### src/rtl/gpi_db_pkg.sv
// Shared types and constants for the GPI debouncer.
package gpi_db_pkg;

    typedef enum logic {
        ST_STABLE,
        ST_COUNT
    } db_state_e;

    localparam int unsigned CNT_W             = 16;
    localparam int unsigned DB_CYCLES_DEFAULT = 1000;

endpackage

### src/rtl/gpi_db_chan.sv
// One debounce channel: two-flop synchronizer, stability FSM with counter,
// and sticky rise/fall pending flags.
module gpi_db_chan
    import gpi_db_pkg::*;
#(
    parameter int unsigned DB_CYCLES = DB_CYCLES_DEFAULT
) (
    input  logic clk,
    input  logic rst_n,
    input  logic pin,
    input  logic edge_clr,
    output logic gpi,
    output logic rise_pend,
    output logic fall_pend
);

    localparam logic [CNT_W-1:0] CNT_MAX = CNT_W'(DB_CYCLES - 1);

    logic             sync1_q, sync2_q;
    db_state_e        state_q, state_d;
    logic [CNT_W-1:0] cnt_q, cnt_d;
    logic             gpi_q, gpi_d;
    logic             rise_q, rise_d;
    logic             fall_q, fall_d;

    always_comb begin
        state_d = state_q;
        cnt_d   = cnt_q;
        gpi_d   = gpi_q;
        unique case (state_q)
            ST_STABLE: begin
                if (sync2_q != gpi_q) begin
                    // A single-cycle debounce accepts the new level immediately.
                    if (DB_CYCLES == 1) begin
                        gpi_d = sync2_q;
                    end else begin
                        state_d = ST_COUNT;
                        cnt_d   = CNT_W'(1);
                    end
                end
            end
            ST_COUNT: begin
                if (sync2_q == gpi_q) begin
                    state_d = ST_STABLE;
                    cnt_d   = '0;
                end else if (cnt_q == CNT_MAX) begin
                    gpi_d   = sync2_q;
                    cnt_d   = '0;
                    state_d = ST_STABLE;
                end else begin
                    cnt_d = cnt_q + CNT_W'(1);
                end
            end
            default: begin
                state_d = ST_STABLE;
                cnt_d   = '0;
            end
        endcase
    end

    // Set takes priority over a same-cycle clear.
    always_comb begin
        rise_d = (~gpi_q & gpi_d) | (rise_q & ~edge_clr);
        fall_d = (gpi_q & ~gpi_d) | (fall_q & ~edge_clr);
    end

    always_ff @(posedge clk or negedge rst_n) begin
        if (!rst_n) begin
            sync1_q <= 1'b0;
            sync2_q <= 1'b0;
            state_q <= ST_STABLE;
            cnt_q   <= '0;
            gpi_q   <= 1'b0;
            rise_q  <= 1'b0;
            fall_q  <= 1'b0;
        end else begin
            sync1_q <= pin;
            sync2_q <= sync1_q;
            state_q <= state_d;
            cnt_q   <= cnt_d;
            gpi_q   <= gpi_d;
            rise_q  <= rise_d;
            fall_q  <= fall_d;
        end
    end

    assign gpi       = gpi_q;
    assign rise_pend = rise_q;
    assign fall_pend = fall_q;

endmodule

### src/rtl/gpi_debounce.sv
// Multi-channel GPI debouncer with edge-pending flags and a gated interrupt.
module gpi_debounce
    import gpi_db_pkg::*;
#(
    parameter int unsigned NUM_CH    = 8,
    parameter int unsigned DB_CYCLES = DB_CYCLES_DEFAULT
) (
    input  logic              PCLK,
    input  logic              PRESET,
    input  logic [NUM_CH-1:0] pin_in,
    input  logic [NUM_CH-1:0] rise_en,
    input  logic [NUM_CH-1:0] fall_en,
    input  logic [NUM_CH-1:0] edge_clr,
    output logic [NUM_CH-1:0] gpi,
    output logic [NUM_CH-1:0] rise_pend,
    output logic [NUM_CH-1:0] fall_pend,
    output logic              irq
);

    for (genvar i = 0; i < NUM_CH; i++) begin : g_chan
        gpi_db_chan #(
            .DB_CYCLES(DB_CYCLES)
        ) u_chan (
            .clk      (PCLK),
            .rst_n    (PRESET),
            .pin      (pin_in[i]),
            .edge_clr (edge_clr[i]),
            .gpi      (gpi[i]),
            .rise_pend(rise_pend[i]),
            .fall_pend(fall_pend[i])
        );
    end

    assign irq = |((rise_pend & rise_en) | (fall_pend & fall_en));

endmodule

### config.mk
export PLATFORM = asap7
export DESIGN_NAME = gpi_debounce
export DESIGN_NICKNAME = d
export VERILOG_FILES = /design/src/rtl/gpi_db_pkg.sv /design/src/rtl/gpi_db_chan.sv /design/src/rtl/gpi_debounce.sv
export SDC_FILE = /design/constraint.sdc
export NUM_CORES = 1
export LEC_CHECK = 0
export BUFFER_PORTS_ARGS = -buffer_cell BUFx2_ASAP7_75t_R
export CAP_MARGIN = 20
export CORE_ASPECT_RATIO = 1.4
export CORE_MARGIN = 2.5
export CORE_UTILIZATION = 45
export CORNER = BC
export CTS_CLUSTER_DIAMETER = 15
export DETAILED_ROUTE_END_ITERATION = 10
export PLACE_DENSITY = 0.65
export SLEW_MARGIN = 20
export SYNTH_ARGS = -nofsm -noshare
export SYNTH_HDL_FRONTEND = slang
export SYNTH_SLANG_ARGS = --single-unit
### constraint.sdc
# times in ps, capacitances in fF
create_clock -name PCLK -period 366 [get_ports PCLK]
set_clock_uncertainty 15 [all_clocks]
set_input_delay 73.2 -clock PCLK [delete_from_list [all_inputs] [get_ports PCLK]]
set_output_delay 73.2 -clock PCLK [all_outputs]
set_load 5 [all_outputs]
### asap7_excerpts/config.mk
# Some lines of asap7/config.mk
# A value set with ?= is a default, which the design's own settings replace.
export DONT_USE_CELLS          = *x1p*_ASAP7* *xp*_ASAP7*
export DONT_USE_CELLS          += SDF* ICG*
export IO_PLACER_H             ?= M4
export IO_PLACER_V             ?= M5
export PLACE_DENSITY ?= 0.60
export MIN_ROUTING_LAYER       ?= M2
export MIN_CLK_ROUTING_LAYER   ?= M4
export MAX_ROUTING_LAYER       ?= M7
### asap7_excerpts/tech.lef
# Some lines of asap7/lef/asap7_tech_1x_201209.lef
LAYER M1
  TYPE ROUTING ;
  DIRECTION VERTICAL ;
  PITCH 0.036 ;
  WIDTH 0.018 ;
END M1
LAYER M2
  TYPE ROUTING ;
  DIRECTION HORIZONTAL ;
  WIDTH 0.018 ;
  PITCH 0.045 0.036 ;
END M2
LAYER M3
  TYPE ROUTING ;
  DIRECTION VERTICAL ;
  PITCH 0.036 ;
  WIDTH 0.018 ;
END M3
LAYER M4
  TYPE ROUTING ;
  DIRECTION HORIZONTAL ;
  PITCH 0.048 ;
  WIDTH 0.024 ;
END M4
LAYER M5
  TYPE ROUTING ;
  DIRECTION VERTICAL ;
  PITCH 0.048 ;
  WIDTH 0.024 ;
END M5
LAYER M6
  TYPE ROUTING ;
  DIRECTION HORIZONTAL ;
  PITCH 0.064 ;
  WIDTH 0.032 ;
END M6
LAYER M7
  TYPE ROUTING ;
  DIRECTION VERTICAL ;
  PITCH 0.064 ;
  WIDTH 0.032 ;
  TYPE ROUTING ;
  DIRECTION VERTICAL ;
END M7
# Some lines of asap7/lef/asap7sc7p5t_28_R_1x_220121a.lef
SITE asap7sc7p5t
  CLASS CORE ;
  SIZE 0.054 BY 0.270 ;
END asap7sc7p5t
### asap7_excerpts/setRC.tcl
# Some lines of asap7/setRC.tcl
# kohm/um and fF/um, for estimates until the routed wires are extracted.
set_layer_rc -layer M2 -resistance 4.62311E-02 -capacitance 1.84542E-01
set_layer_rc -layer M3 -resistance 3.63251E-02 -capacitance 1.53955E-01
set_layer_rc -layer M4 -resistance 2.03083E-02 -capacitance 1.89434E-01
set_layer_rc -layer M5 -resistance 1.93005E-02 -capacitance 1.71593E-01
set_layer_rc -layer M6 -resistance 1.18619E-02 -capacitance 1.76146E-01
set_layer_rc -layer M7 -resistance 1.25311E-02 -capacitance 1.47030E-01
set_wire_rc -signal -resistance 3.23151E-02 -capacitance 1.73323E-01
set_wire_rc -clock -resistance 5.13971E-02 -capacitance 1.44549E-01
### asap7_excerpts/cells.lib
/* Excerpt of the cell library that the flow read, with its values unchanged. Cells: for some kinds
   of gate, the type with the most total area after synthesis (run 1). Some cells of the worst setup
   path after layout (run 1) are included. Some of that path's arcs have their delay table, with
   only the index points near the path's slews and loads. Of an arc's conditions, only those that
   set its delay on the path are kept. Further tables are examples, with their first few index
   points only. All files have the units and conditions of the first. Other cells, attributes and
   tables are omitted. */
/* asap7/lib/NLDM/asap7sc7p5t_AO_RVT_FF_nldm_211120.lib.gz */
library (asap7sc7p5t_AO_RVT_FF_nldm_211120) {
  delay_model : table_lookup;
  capacitive_load_unit (1,ff);
  leakage_power_unit : "1pW";
  time_unit : "1ps";
  voltage_unit : "1V";
  nom_temperature : 0;
  nom_voltage : 0.77;
  operating_conditions (PVT_0P77V_0C) {
    process : 1;
    temperature : 0;
    voltage : 0.77;
  }
  lu_table_template (delay_template_7x7_x1) {
    variable_1 : input_net_transition;
    variable_2 : total_output_net_capacitance;
  }
  cell (AO21x1_ASAP7_75t_R) {
    area : 0.08748;
    leakage_power () {
      value : 82.0151;
    }
    pin (Y) {
      direction : output;
      function : "(A1 * A2) + (B)";
    }
    pin (A1) {
      direction : input;
      capacitance : 0.620008;
    }
    pin (A2) {
      direction : input;
      capacitance : 0.634173;
    }
    pin (B) {
      direction : input;
      capacitance : 0.634463;
    }
  }
  cell (AO22x1_ASAP7_75t_R) {
    area : 0.13122;
    pin (Y) {
      direction : output;
      function : "(A1 * A2) + (B1 * B2)";
      timing () {
        related_pin : "A2";
        timing_sense : positive_unate;
        timing_type : combinational;
        when : "(A1 * !B1 * B2)";
        cell_fall (delay_template_7x7_x1) {
          index_1 ("5, 10, 20");
          index_2 ("1.44, 2.88, 5.76");
          values ( \
            "19.9979, 23.9827, 31.091", \
            "21.125, 25.1404, 32.2412", \
            "23.3318, 27.3328, 34.4165" \
          );
        }
      }
    }
    pin (A1) {
      direction : input;
      capacitance : 0.415121;
    }
    pin (A2) {
      direction : input;
      capacitance : 0.451093;
    }
    pin (B1) {
      direction : input;
      capacitance : 0.439486;
    }
    pin (B2) {
      direction : input;
      capacitance : 0.466129;
    }
  }
}
/* asap7/lib/NLDM/asap7sc7p5t_INVBUF_RVT_FF_nldm_220122.lib.gz */
library (asap7sc7p5t_INVBUF_RVT_FF_nldm_211120) {
  lu_table_template (delay_template_7x7_x1) {
    variable_1 : input_net_transition;
    variable_2 : total_output_net_capacitance;
  }
  cell (BUFx2_ASAP7_75t_R) {
    area : 0.0729;
    pin (Y) {
      direction : output;
      function : "A";
      timing () {
        related_pin : "A";
        timing_sense : positive_unate;
        timing_type : combinational;
        cell_fall (delay_template_7x7_x1) {
          index_1 ("5, 10");
          index_2 ("1.44, 2.88, 5.76");
          values ( \
            "13.3951, 15.6055, 19.421", \
            "15.033, 17.2451, 21.0313" \
          );
        }
      }
    }
    pin (A) {
      direction : input;
      capacitance : 0.577042;
    }
  }
  cell (INVx1_ASAP7_75t_R) {
    area : 0.04374;
    leakage_power () {
      value : 32.6162;
    }
    pin (Y) {
      direction : output;
      function : "!A";
      timing () {
        related_pin : "A";
        timing_sense : negative_unate;
        timing_type : combinational;
        cell_fall (delay_template_7x7_x1) {
          index_1 ("20, 40");
          index_2 ("0.72, 1.44, 2.88");
          values ( \
            "7.4414, 10.1602, 14.3589", \
            "9.35102, 13.0167, 18.6943" \
          );
        }
      }
    }
    pin (A) {
      direction : input;
      capacitance : 0.683716;
    }
  }
}
/* asap7/lib/NLDM/asap7sc7p5t_SIMPLE_RVT_FF_nldm_211120.lib.gz */
library (asap7sc7p5t_SIMPLE_RVT_FF_nldm_250407) {
  lu_table_template (delay_template_7x7) {
    variable_1 : input_net_transition;
    variable_2 : total_output_net_capacitance;
  }
  cell (AND3x1_ASAP7_75t_R) {
    area : 0.08748;
    cell_leakage_power : 64.4823;
    leakage_power () {
      value : 64.4823;
    }
    pin (Y) {
      direction : output;
      function : "(A * B * C)";
    }
    pin (A) {
      direction : input;
      capacitance : 0.653322;
    }
    pin (B) {
      direction : input;
      capacitance : 0.612447;
    }
    pin (C) {
      direction : input;
      capacitance : 0.645417;
    }
  }
  cell (OR3x1_ASAP7_75t_R) {
    area : 0.08748;
    cell_leakage_power : 72.8067;
    leakage_power () {
      value : 72.8067;
    }
    pin (Y) {
      direction : output;
      function : "(A) + (B) + (C)";
    }
    pin (A) {
      direction : input;
      capacitance : 0.653695;
    }
    pin (B) {
      direction : input;
      capacitance : 0.613187;
    }
    pin (C) {
      direction : input;
      capacitance : 0.646268;
    }
  }
  cell (OR4x1_ASAP7_75t_R) {
    area : 0.10206;
    pin (Y) {
      direction : output;
      function : "(A) + (B) + (C) + (D)";
      timing () {
        related_pin : "A";
        timing_sense : positive_unate;
        timing_type : combinational;
        cell_fall (delay_template_7x7) {
          index_1 ("5, 10");
          index_2 ("0.72, 1.44, 2.88");
          values ( \
            "21.6998, 24.5747, 29.284", \
            "22.7491, 25.6279, 30.3266" \
          );
        }
      }
      timing () {
        related_pin : "B";
        timing_sense : positive_unate;
        timing_type : combinational;
        cell_fall (delay_template_7x7) {
          index_1 ("20, 40");
          index_2 ("0.72, 1.44, 2.88");
          values ( \
            "26.8262, 29.6945, 34.3977", \
            "30.6761, 33.656, 38.4304" \
          );
        }
      }
    }
    pin (A) {
      direction : input;
      capacitance : 0.65693;
    }
    pin (B) {
      direction : input;
      capacitance : 0.613645;
    }
    pin (C) {
      direction : input;
      capacitance : 0.612334;
    }
    pin (D) {
      direction : input;
      capacitance : 0.630443;
    }
  }
}
/* asap7/lib/NLDM/asap7sc7p5t_SEQ_RVT_FF_nldm_220123.lib */
library (asap7sc7p5t_SEQ_RVT_FF_nldm_220123) {
  lu_table_template (delay_template_7x7) {
    variable_1 : input_net_transition;
    variable_2 : total_output_net_capacitance;
  }
  power_lut_template (passive_power_template_7x1) {
    variable_1 : input_transition_time;
  }
  cell (DFFASRHQNx1_ASAP7_75t_R) {
    area : 0.37908;
    leakage_power () {
      value : 190.671;
    }
    pin (QN) {
      direction : output;
      function : "IQN";
      timing () {
        related_pin : "CLK";
        timing_sense : non_unate;
        timing_type : rising_edge;
        cell_rise (delay_template_7x7) {
          index_1 ("5, 10, 20");
          index_2 ("1.44, 2.88, 5.76");
          values ( \
            "40.4758, 46.3054, 55.9834", \
            "42.001, 47.8334, 57.5094", \
            "44.7092, 50.5411, 60.2201" \
          );
        }
      }
    }
    pin (CLK) {
      direction : input;
      capacitance : 0.503152;
      internal_power () {
        when : "(!D * !RESETN * !SETN * !QN)";
        rise_power (passive_power_template_7x1) {
          index_1 ("5, 10, 20");
          values ( \
            "0.3345, 0.32966, 0.324972" \
          );
        }
      }
    }
    pin (D) {
      direction : input;
      capacitance : 0.623429;
    }
    pin (RESETN) {
      direction : input;
      capacitance : 0.802909;
    }
    pin (SETN) {
      direction : input;
      capacitance : 1.16446;
    }
    ff (IQN,IQNN) {
      clear : "!SETN";
      clocked_on : "CLK";
      next_state : "!D";
      preset : "!RESETN";
    }
  }
}
Use of the excerpt's cells after synthesis (run 1)
{"cell_type": "DFFASRHQNx1", "count": 176, "total_area_um2": 66.718}
{"cell_type": "AO21x1", "count": 106, "total_area_um2": 9.273}
{"cell_type": "INVx1", "count": 133, "total_area_um2": 5.817}
{"cell_type": "OR3x1", "count": 61, "total_area_um2": 5.336}
{"cell_type": "AND3x1", "count": 53, "total_area_um2": 4.636}
{"cell_type": "OR4x1", "count": 36, "total_area_um2": 3.674}
{"cell_type": "BUFx2", "count": 47, "total_area_um2": 3.426}
{"cell_type": "AO22x1", "count": 13, "total_area_um2": 1.706}
{"cell_type": "other types (22)", "count": 351, "total_area_um2": 37.602}
{"cell_type": "total", "count": 976, "total_area_um2": 138.189}

Cell delays on the worst setup path of the routed design (run 1)
Loads are pin plus wire capacitance. Wire resistance can move a delay away from a plain table lookup.
{"block": "layout_launch", "path_kind": "register -> output", "launch_clock_arrival_ps": 62.9}
{"cell_type": "DFFASRHQNx1", "pins": "CLK->QN", "edge_in_out": "rise->rise", "wire_delay_in_ps": 0.0, "input_slew_ps": 12.1, "fanout": 2, "load_cap_fF": 3.41, "arc_delay_ps": 50.0, "t_out_ps": 113.0}
{"cell_type": "INVx1", "pins": "A->Y", "edge_in_out": "rise->fall", "wire_delay_in_ps": 0.6, "input_slew_ps": 31.2, "fanout": 2, "load_cap_fF": 1.26, "arc_delay_ps": 10.9, "t_out_ps": 124.5}
{"cell_type": "AO22x1", "pins": "A2->Y", "edge_in_out": "fall->fall", "wire_delay_in_ps": 0.1, "input_slew_ps": 13.4, "fanout": 1, "load_cap_fF": 3.07, "arc_delay_ps": 25.9, "t_out_ps": 150.4}
{"cell_type": "OR4x1", "pins": "B->Y", "edge_in_out": "fall->fall", "wire_delay_in_ps": 1.3, "input_slew_ps": 20.6, "fanout": 1, "load_cap_fF": 0.71, "arc_delay_ps": 26.9, "t_out_ps": 178.6}
{"cell_type": "OR4x1", "pins": "A->Y", "edge_in_out": "fall->fall", "wire_delay_in_ps": 0.1, "input_slew_ps": 9.7, "fanout": 1, "load_cap_fF": 0.67, "arc_delay_ps": 22.5, "t_out_ps": 201.1}
{"cell_type": "BUFx2", "pins": "A->Y", "edge_in_out": "fall->fall", "wire_delay_in_ps": 0.1, "input_slew_ps": 9.5, "fanout": 1, "load_cap_fF": 5.43, "arc_delay_ps": 20.1, "t_out_ps": 221.3}
{"block": "layout_path_end", "arrival_time_ps": 221.9, "t_required_ps": 277.8, "slack_ps": 55.9}

==> results of run 1 <==
[layer usage]
metal  GRT usage, %  vias up  routed length [um]
M7                0        -                   0
M6                0        0                   0
M5            1.477        0                  35
M4            2.544       25                 237
M3            11.66      377                1232
M2            13.39     5227                 961
M1                -     3610                   -
[worst min-delay path by stage]
stage                                          end  cells after the start                     start  slack (ps)
final                     g_chan[0].u_chan.sync1_q                      2                 pin_in[0]           5
after CTS                 g_chan[5].u_chan.sync1_q                      2                 pin_in[5]         0.1
after detailed placement  g_chan[3].u_chan.sync2_q                      1  g_chan[3].u_chan.sync1_q          16
after global routing      g_chan[0].u_chan.sync1_q                      2                 pin_in[0]         0.1
after global placement    g_chan[3].u_chan.sync2_q                      1  g_chan[3].u_chan.sync1_q          16
after floorplan           g_chan[0].u_chan.sync2_q                      1  g_chan[0].u_chan.sync1_q          16
[registers in the layout, indices dropped and copies added, names as in the netlist]
register / count
g_chan.u_chan.fall_pend: 8
g_chan.u_chan.sync2_q: 8
g_chan.u_chan.sync1_q: 8
g_chan.u_chan.gpi: 8
g_chan.u_chan.rise_pend: 8
g_chan.u_chan.cnt_q: 128
g_chan.u_chan.state_q: 8
[layout make-up]
cell class,instances,area (um2)
Fill cell,1633,145.0
Clock inverter,6,0.5395
Clock buffer,26,4.607
Multi-Input combinational cell,618,62.04
Tap cell,152,4.432
Sequential cell,176,66.72
Timing Repair Buffer,75,5.657
Tie cell,176,7.698
Inverter,133,5.817
[cells by family (layout without fill, tap and decap cells)]
logic type | Yosys count | in the layout
and+or+nand+nor | 356 | 356
AOI/OAI and AO/OA | 231 | 231
DFF | 176 | 176
xor gates and xnor gates | 31 | 31
buffers and inverters | 181 | 240
other | 1 | 176
[worst register-to-register path, stage by stage (launching register included)]
cell and delay [ps]:
DFFASRHQNx1 61, OR4x1 44, OR5x1 48, OR5x1 46
XOR2x2 29, OA21x2 15
[repair_timing]
item / 4_1_cts / 5_1_grt
hold buffers: 10 / 4
endpoints found under the setup margin: 0 / 0
setup buffers: 0 / 0
endpoints found under the hold margin: 10 / 4
resized for setup: 0 / 0
[through the flow]
step           utilization, %  setup WS [ps]  hold WS (ps)
2_1_floorplan               -          110.3         15.83
3_3_place_gp            50.03          96.82         15.93
3_5_place_dp            50.03          97.08         16.10
4_1_cts                 51.97          51.83        0.1261
5_1_grt                 52.07          46.63        0.1038
6_report                52.07          55.94         4.955
[synth_stat cells]
master and n:
DFFASRHQNx1 176, INVx1 133, AO21x1 106, OR3x1 61, AND3x1 53, BUFx2 47
NAND2x1 46, NOR2x1 43, OA21x2 41, OR4x1 36, AND2x2 35, OR2x2 33
OAI21x1 32, AND4x1 20, XNOR2x2 16, OR5x1 15, XOR2x2 15, AO22x1 13
AO32x1 13, NOR3x1 9, AOI21x1 8, OA211x2 7, AND5x1 5, AO221x1 4
OAI22x1 3, AOI22x1 2, AOI211x1 1, BUFx6f 1, OA31x2 1, TIEHIx1 1
[power groups by stage]
stage / sequential (W) / combinational, W / clock, W
after floorplan: 0.000504 / 0.000128 / 0
after global placement: 0.000512 / 0.000148 / 0
after detailed placement: 0.000513 / 0.000149 / 0
after CTS: 0.000503 / 0.000152 / 0.000641
after global routing: 0.000504 / 0.000163 / 0.000662
final: 0.000502 / 0.000153 / 0.000626
==> results.yml, run 1 <==
worst_setup_path:
  path_depth: 5
  path_delay_family: "flip-flops"
  r2r_cells: 5
  slowest_stage: "DFFASRHQNx1"
  crit_arrival_ps: 222
  crit_buf_inv: 2
  critPathMaxStageDelay_ps: 50
  crit_start: "g_chan[0].u_chan.fall_pend"
  crit_type: "reg -> out"
  required_ps: 278
  start_kind: "flop"
  path_common_cell: "OR4x1"
  reg2reg_from: "g_chan[2].u_chan.cnt_q[0]"
  path_cells: "INVx1 > AO22x1 > OR4x1 > OR4x1 > BUFx2"
  endpoint: "irq"
  endpoint_kind: "primary output"
  r2r_end: "g_chan[2].u_chan.cnt_q[14]"
  r2r_slack_ps: 95
  crit_fanout: 2
placed_design:
  hpwl_um: 1790
  placedCellCount: 1316
  place.gp.congestion: 0.5471
  dpl_cell_area_um2: 151.3
  port_buffers: 58
pwr:
  switching_share_pct: 30.96
  p_clk_share_pct: 48.9
  p_sw_w: 0.0003966
  p_per_area_nw_per_um2: 8132
  p_leak_nw: 72.99
  p_total_w: 0.001281
  ir_drop_uv: 3658
  power_frac_seq_pct: 39.2
  intPower_w: 0.0008842
  pwr-share-comb_pct: 11.9
cts:
  path_clk_slew_ps: 13
  cts_root_buf: "BUFx4"
  htreeDepth: 4
  cts_sinks: 176
  cts_made_buffers: 17
  cts_tree: "done"
  clock_latency_ps: 64
  clockBufferDepth: 2
sta:
  worst_pin_slew_ps: 155.3
  rsz0062_at_grt: "no"
  slew_headroom_pct: 51.48
  setup_violations: 0
  period_needed_ps: 310.1
  fmax_mhz: 3225
  drv_slew: 0
  fin_crit_sh_pct: 84.72
  tns_ps: 0
  finalHoldViolations: 0
logic_synthesis:
  synthCells: 976
  synth_xor_area_share_pct: 3.598
  synth_cell_types: 30
  synth_seq_area_share_pct: 48.28
  synth_comb_area_leader: "simple AND/OR/NAND/NOR gates"
  synth.avg_cell_area_um2: 0.1416
  synth_largest_area_cell: "DFFASRHQNx1"
  netlist_area_um2: 138.2
  ys_warn_count: 1
  synthSimpleGateAreaFrac_pct: 24.02
  synth-compound-area-share_pct: 17.27
  synth_adder_area_share_pct: 0
  synth.area.top_cells: "DFFASRHQNx1, AO21x1, INVx1"
  synth_top_area_share_pct: 48.28
  synth.ff_latch_count: 176
floorplan:
  die_area_um2: 509.8
  fp.dieH_um: 25.73
  core_area_um2: 302.5
  floorplan.initialDensity_pct: 45.68
  io_pins: 59
  die_x_um: 19.81
  rows: 76
min_path:
  hold_path.class: "in -> reg"
global_routing:
  grt_use_total_pct: 5.931
  grt_pass1_wl_um: 4058
  grt_pass1_vias: 8618
  grt_max_degree: 62
  grt_overflow: 0
detailed_routing:
  vias: 9239
  viasPerCell: 6.783
  wirelength_um: 2465
  drt-initial-drc-count: 211
  drt-wirelength-per-cell_um: 1.810
  ant_nets: 0
  dr.pass1.iters: 6
  drc_errors: 0
flow_run:
  maxCapViolCount: 0
final_layout:
  final_layout_size_suffix_gt1_share_pct: 21.07
  stdcell_area_um2: 157.5
  final_cells: 1362
  area_growth_pct: 13.98
  layout_common_cells: "DFFASRHQNx1, TIEHIx1, INVx1"
  antenna_cells: 0
  nets: 1231
outcome:
  status: "completed"
Power figures use the tool's default switching activity.
==> run 2: changes to the inputs <==
PLACE_DENSITY = 0.67   (was 0.65)
clock period = 280 ps   (was 366 ps; I/O delays follow)
==> results.yml, run 2 (synthesis results as in run 1) <==
outcome:
  status: "finished with violations"
  failed_checks: "setup timing"
floorplan:
  core_area_um2: 302.5
  die_area_um2: 509.8
  die_x_um: 19.81
  io_pins: 59
  fp.dieH_um: 25.73
  floorplan.initialDensity_pct: 45.68
  rows: 76
cts:
  clockBufferDepth: 2
  clock_latency_ps: 67
  cts_tree: "done"
  cts_sinks: 176
  htreeDepth: 4
  path_clk_slew_ps: 13
  cts_made_buffers: 17
  cts_root_buf: "BUFx4"
worst_setup_path:
  endpoint_kind: "primary output"
  slowest_stage: "DFFASRHQNx1"
  start_kind: "flop"
  r2r_slack_ps: 16
  required_ps: 209
  crit_type: "reg -> out"
  crit_buf_inv: 2
  crit_fanout: 2
  path_cells: "INVx1 > AO22x2 > OR4x1 > OR4x1 > BUFx3"
  crit_arrival_ps: 215
  critPathMaxStageDelay_ps: 48
  path_common_cell: "OR4x1"
  path_delay_family: "flip-flops"
placed_design:
  dpl_cell_area_um2: 152.3
  placedCellCount: 1327
  port_buffers: 58
  place.gp.congestion: 0.5292
  hpwl_um: 1842
final_layout:
  fillers: 1631
  antenna_cells: 0
  final_layout_size_suffix_gt1_share_pct: 23.31
  seqCellArea_um2: 66.72
  top_register: "g_chan.u_chan.cnt_q"
  nets: 1267
  layout_common_cells: "DFFASRHQNx1, TIEHIx1, INVx1"
  stdcell_area_um2: 159.8
  final_cells: 1396
  multiInputGateArea_um2: 62.05
  largest_reg_flops: 128
  area_growth_pct: 15.66
detailed_routing:
  viasPerCell: 6.780
  drt-initial-drc-count: 177
  wirelength_um: 2515
  ant_nets: 0
  drt-wirelength-per-cell_um: 1.802
  dr.pass1.iters: 4
  wl_m3_um: 1220
  drc_errors: 0
  vias: 9465
  wl_m2_um: 987
  wl_m4_um: 269
sta:
  drv_slew: 0
  fin_crit_sh_pct: 102.0
  rsz0062_at_grt: "yes"
  tns_ps: -5.733
  slew_headroom_pct: 49.97
  worst_pin_slew_ps: 160.1
  hold_ws_ps: 4.179
  finalHoldViolations: 0
  period_needed_ps: 285.7
  layout_setup_ws_ps: -5.733
  setup_violations: 1
  fmax_mhz: 3500
global_routing:
  grt_use_total_pct: 6.037
  grt_max_degree: 61
  grt_pass1_wl_um: 4144
  grt_overflow: 0
  grt_pass1_vias: 8751
min_path:
  hold_path.class: "in -> reg"
pwr:
  p_per_area_nw_per_um2: 10210
  p_leak_nw: 74.88
  ir_drop_uv: 4057
flow_run:
  maxCapViolCount: 0
[run 2: final timing paths]
path                                         endpoint  cells after the start                  startpoint
setup / recovery                                  irq                      5  g_chan[0].u_chan.fall_pend
hold / removal             g_chan[7].u_chan.rise_pend                      4                 edge_clr[7]
setup reg to reg           g_chan[2].u_chan.cnt_q[14]                      5   g_chan[2].u_chan.cnt_q[2]
hold reg to reg              g_chan[7].u_chan.sync2_q                      1    g_chan[7].u_chan.sync1_q
max in group asynchronous    g_chan[6].u_chan.state_q                      4                      PRESET
min in group asynchronous  g_chan[5].u_chan.cnt_q[14]                      3                      PRESET
[run 2: area by class of cell]
cell class,count,share of cell area [%]
timing repair buffer,111,5.300
inverter,133,3.640
sequential,176,41.74
tie,176,4.817
tap,152,2.773
clock inverter,11,0.6386
multi-input combinational,618,38.83
clock buffer,19,2.262
[run 2: worst reg2reg max path: stages (launching register included)]
cell	delay (ps)
DFFASRHQNx1	52
OR4x1	42
OR5x1	48
OR5x1	46
XOR2x2	29
OA21x2	16
[run 2: layer usage]
layer / track usage (%) / vias to the layer above / part of all wire (%)
M7: 0 / - / 0
M6: 0 / 0 / 0
M5: 1.415 / 0 / 1.5
M4: 2.706 / 29 / 11
M3: 11.52 / 395 / 49
M2: 14.03 / 5361 / 39
M1: - / 3680 / -
[run 2: power by group]
group	switching, W	leakage [nW]	internal (W)
Sequential	0.0000426	18.2	0.000609
Combinational	0.000123	52.5	0.0000968
Clock	0.000376	4.19	0.000385
Total	0.000541	74.9	0.00109
[run 2: through the flow]
| stage | setup slack [ps] | util (%) | total power (W) |
|---|---|---|---|
| after floorplan | 24.27 | - | 0.0008271 |
| final | -5.733 | 52.83 | 0.001632 |
| after CTS | -5.698 | 52.79 | 0.001643 |
| after global routing | -16.01 | 52.83 | 0.001687 |
| after global placement | 26.64 | 50.35 | 0.0008709 |
| after detailed placement | 24.34 | 50.35 | 0.0008729 |
[run 2: repair_timing]
item / 4_1_cts / 5_1_grt
pin swaps: 2 / 1
endpoints found under the hold margin: 39 / 6
hold buffers: 36 / 2
setup buffers: 1 / 0
gates resized for setup: 2 / 0
setup endpoints to repair: 1 / 1
==> run 3: changes to the inputs <==
BUFFER_PORTS_ARGS = -buffer_cell BUFx3_ASAP7_75t_R   (was -buffer_cell BUFx2_ASAP7_75t_R)
TNS_END_PERCENT = 10   (was unset)
==> results.yml, run 3 (synthesis results as in run 1) <==
detailed_routing:
  top_layer_used: "M5"
  drc_errors: 0
  vias: 9548
  drt-initial-drc-count: 156
  wl_m4_um: 268
  wl_m3_um: 1222
  wl_m2_um: 961
  dr.pass1.iters: 4
  drt-wirelength-per-cell_um: 1.777
  ant_nets: 0
  viasPerCell: 6.820
  wirelength_um: 2488
final_layout:
  multiInputGateArea_um2: 62.05
  area_growth_pct: 17.28
  nets: 1269
  antenna_cells: 0
  final_layout_size_suffix_gt1_share_pct: 23.56
  stdcell_area_um2: 162.1
  seqCellArea_um2: 66.72
  largest_reg_flops: 128
  layout_common_cells: "DFFASRHQNx1, TIEHIx1, INVx1"
  final_util_pct: 53.58
  top_register: "g_chan.u_chan.cnt_q"
  fillers: 1597
cts:
  cts_sinks: 176
  clock_latency_ps: 66
  cts_tree: "done"
  cts_made_buffers: 17
  path_clk_slew_ps: 14
  cts_root_buf: "BUFx4"
  htreeDepth: 4
  clockBufferDepth: 2
floorplan:
  die_x_um: 19.81
  io_pins: 59
  core_area_um2: 302.5
  fp.dieH_um: 25.73
  die_area_um2: 509.8
  rows: 76
  floorplan.initialDensity_pct: 45.68
min_path:
  hold_end: "g_chan[0].u_chan.rise_pend"
  hp-start: "edge_clr[0]"
  whs_path_depth: 4
  hold_path.class: "in -> reg"
worst_setup_path:
  reg2reg_from: "g_chan[2].u_chan.cnt_q[2]"
  r2r_slack_ps: 18
  path_delay_family: "flip-flops"
  r2r_end: "g_chan[2].u_chan.cnt_q[14]"
  endpoint_kind: "primary output"
  required_ps: 209
  critPathMaxStageDelay_ps: 47
  path_cells: "INVx1 > AO22x2 > OR4x1 > OR4x1 > BUFx3"
  r2r_cells: 5
  crit_type: "reg -> out"
  slowest_stage: "DFFASRHQNx1"
  crit_arrival_ps: 213
  crit_buf_inv: 2
  path_common_cell: "OR4x1"
  start_kind: "flop"
  crit_fanout: 2
global_routing:
  grt_max_degree: 54
  grt_overflow: 0
  grt_use_total_pct: 5.972
  grt_pass1_vias: 8782
  grt_pass1_wl_um: 4109
sta:
  period_needed_ps: 283.9
  fmax_mhz: 3522
  drv_slew: 0
  finalHoldViolations: 0
  layout_setup_ws_ps: -3.916
  worst_pin_slew_ps: 91.38
  rsz0062_at_grt: "yes"
  fin_crit_sh_pct: 101.4
  setup_violations: 1
  slew_headroom_pct: 71.45
outcome:
  failed_checks: "setup timing"
  status: "finished with violations"
placed_design:
  dpl_cell_area_um2: 153.0
  place.gp.congestion: 0.5235
  place_ws_ps: 24.59
  hpwl_um: 1821
  port_buffers: 58
pwr:
  p_per_area_nw_per_um2: 10340
  ir_drop_uv: 4227
  p_leak_nw: 77.02
flow_run:
  maxCapViolCount: 0
run 3: cell count changes in the layout (fill, tap and decap cells not counted):
cell / previous run / this run
INVx4: 5 / 3
BUFx6f: 2 / 3
BUFx3: 14 / 69
CKINVDCx5p33: 0 / 1
INVx5: 5 / 6
CKINVDCx6p67: 0 / 3
BUFx2: 95 / 40
run 3: cell type report:
| class | count | share of cell area [%] |
|---|---|---|
| repair buffers | 113 | 5.856 |
| clock buffers | 18 | 2.186 |
| tie cells | 176 | 4.750 |
| inverters | 133 | 3.589 |
| well taps | 152 | 2.735 |
| flip-flops and latches | 176 | 41.17 |
| multi-input cells | 618 | 38.29 |
| clock inverters | 14 | 1.430 |
run 3: power by group:
part           switching (W)  internal, W  total [W]
combinational       0.000124     0.000101   0.000225
clock               0.000407     0.000394   0.000801
sequential         0.0000415     0.000609   0.000650
run 3: worst max-delay path by stage:
stage                                     startpoint                    endpoint  slack (ps)  cells after the start
after detailed placement   g_chan[2].u_chan.cnt_q[2]  g_chan[2].u_chan.cnt_q[14]          25                      5
after global placement     g_chan[2].u_chan.cnt_q[2]  g_chan[2].u_chan.cnt_q[14]          26                      5
after floorplan            g_chan[6].u_chan.cnt_q[3]  g_chan[6].u_chan.cnt_q[15]          24                      6
after CTS                 g_chan[0].u_chan.fall_pend                         irq         -13                      5
after global routing      g_chan[0].u_chan.fall_pend                         irq         -17                      5
final                     g_chan[0].u_chan.fall_pend                         irq          -4                      5
run 3: through the flow:
stage	instances	total power [W]	hold WS, ps	setup TNS, ps
global route	1400	0.001734	1.048	-16.50
floorplan	1151	0.0008271	15.83	0
CTS	1399	0.001691	0.07936	-13.03
detailed placement	1325	0.0008763	16.32	0
global placement	1325	0.0008743	16.07	0
finish	1400	0.001676	5.674	-3.916
run 3: tightest hold or removal path, cell delays in order:
cell and delay (ps):
BUFx2 10, BUFx3 11, BUFx2 14, OAI21x1 7
run 3: repair_timing:
item | 4_1_cts | 5_1_grt
hold endpoints to repair | 58 | 0
endpoints found under the setup margin | 1 | 1
setup buffers | 2 | 1
hold buffers | 40 | 0
cloned | 0 | 0
pin swaps | 2 | 1
gates resized for setup | 1 | 0
run 3: per-layer routing:
metal	up-vias	GRT usage, %
M2	5467	13.62
M6	0	0
M1	3686	-
M4	27	2.683
M3	368	11.67
M5	0	1.292
M7	-	0
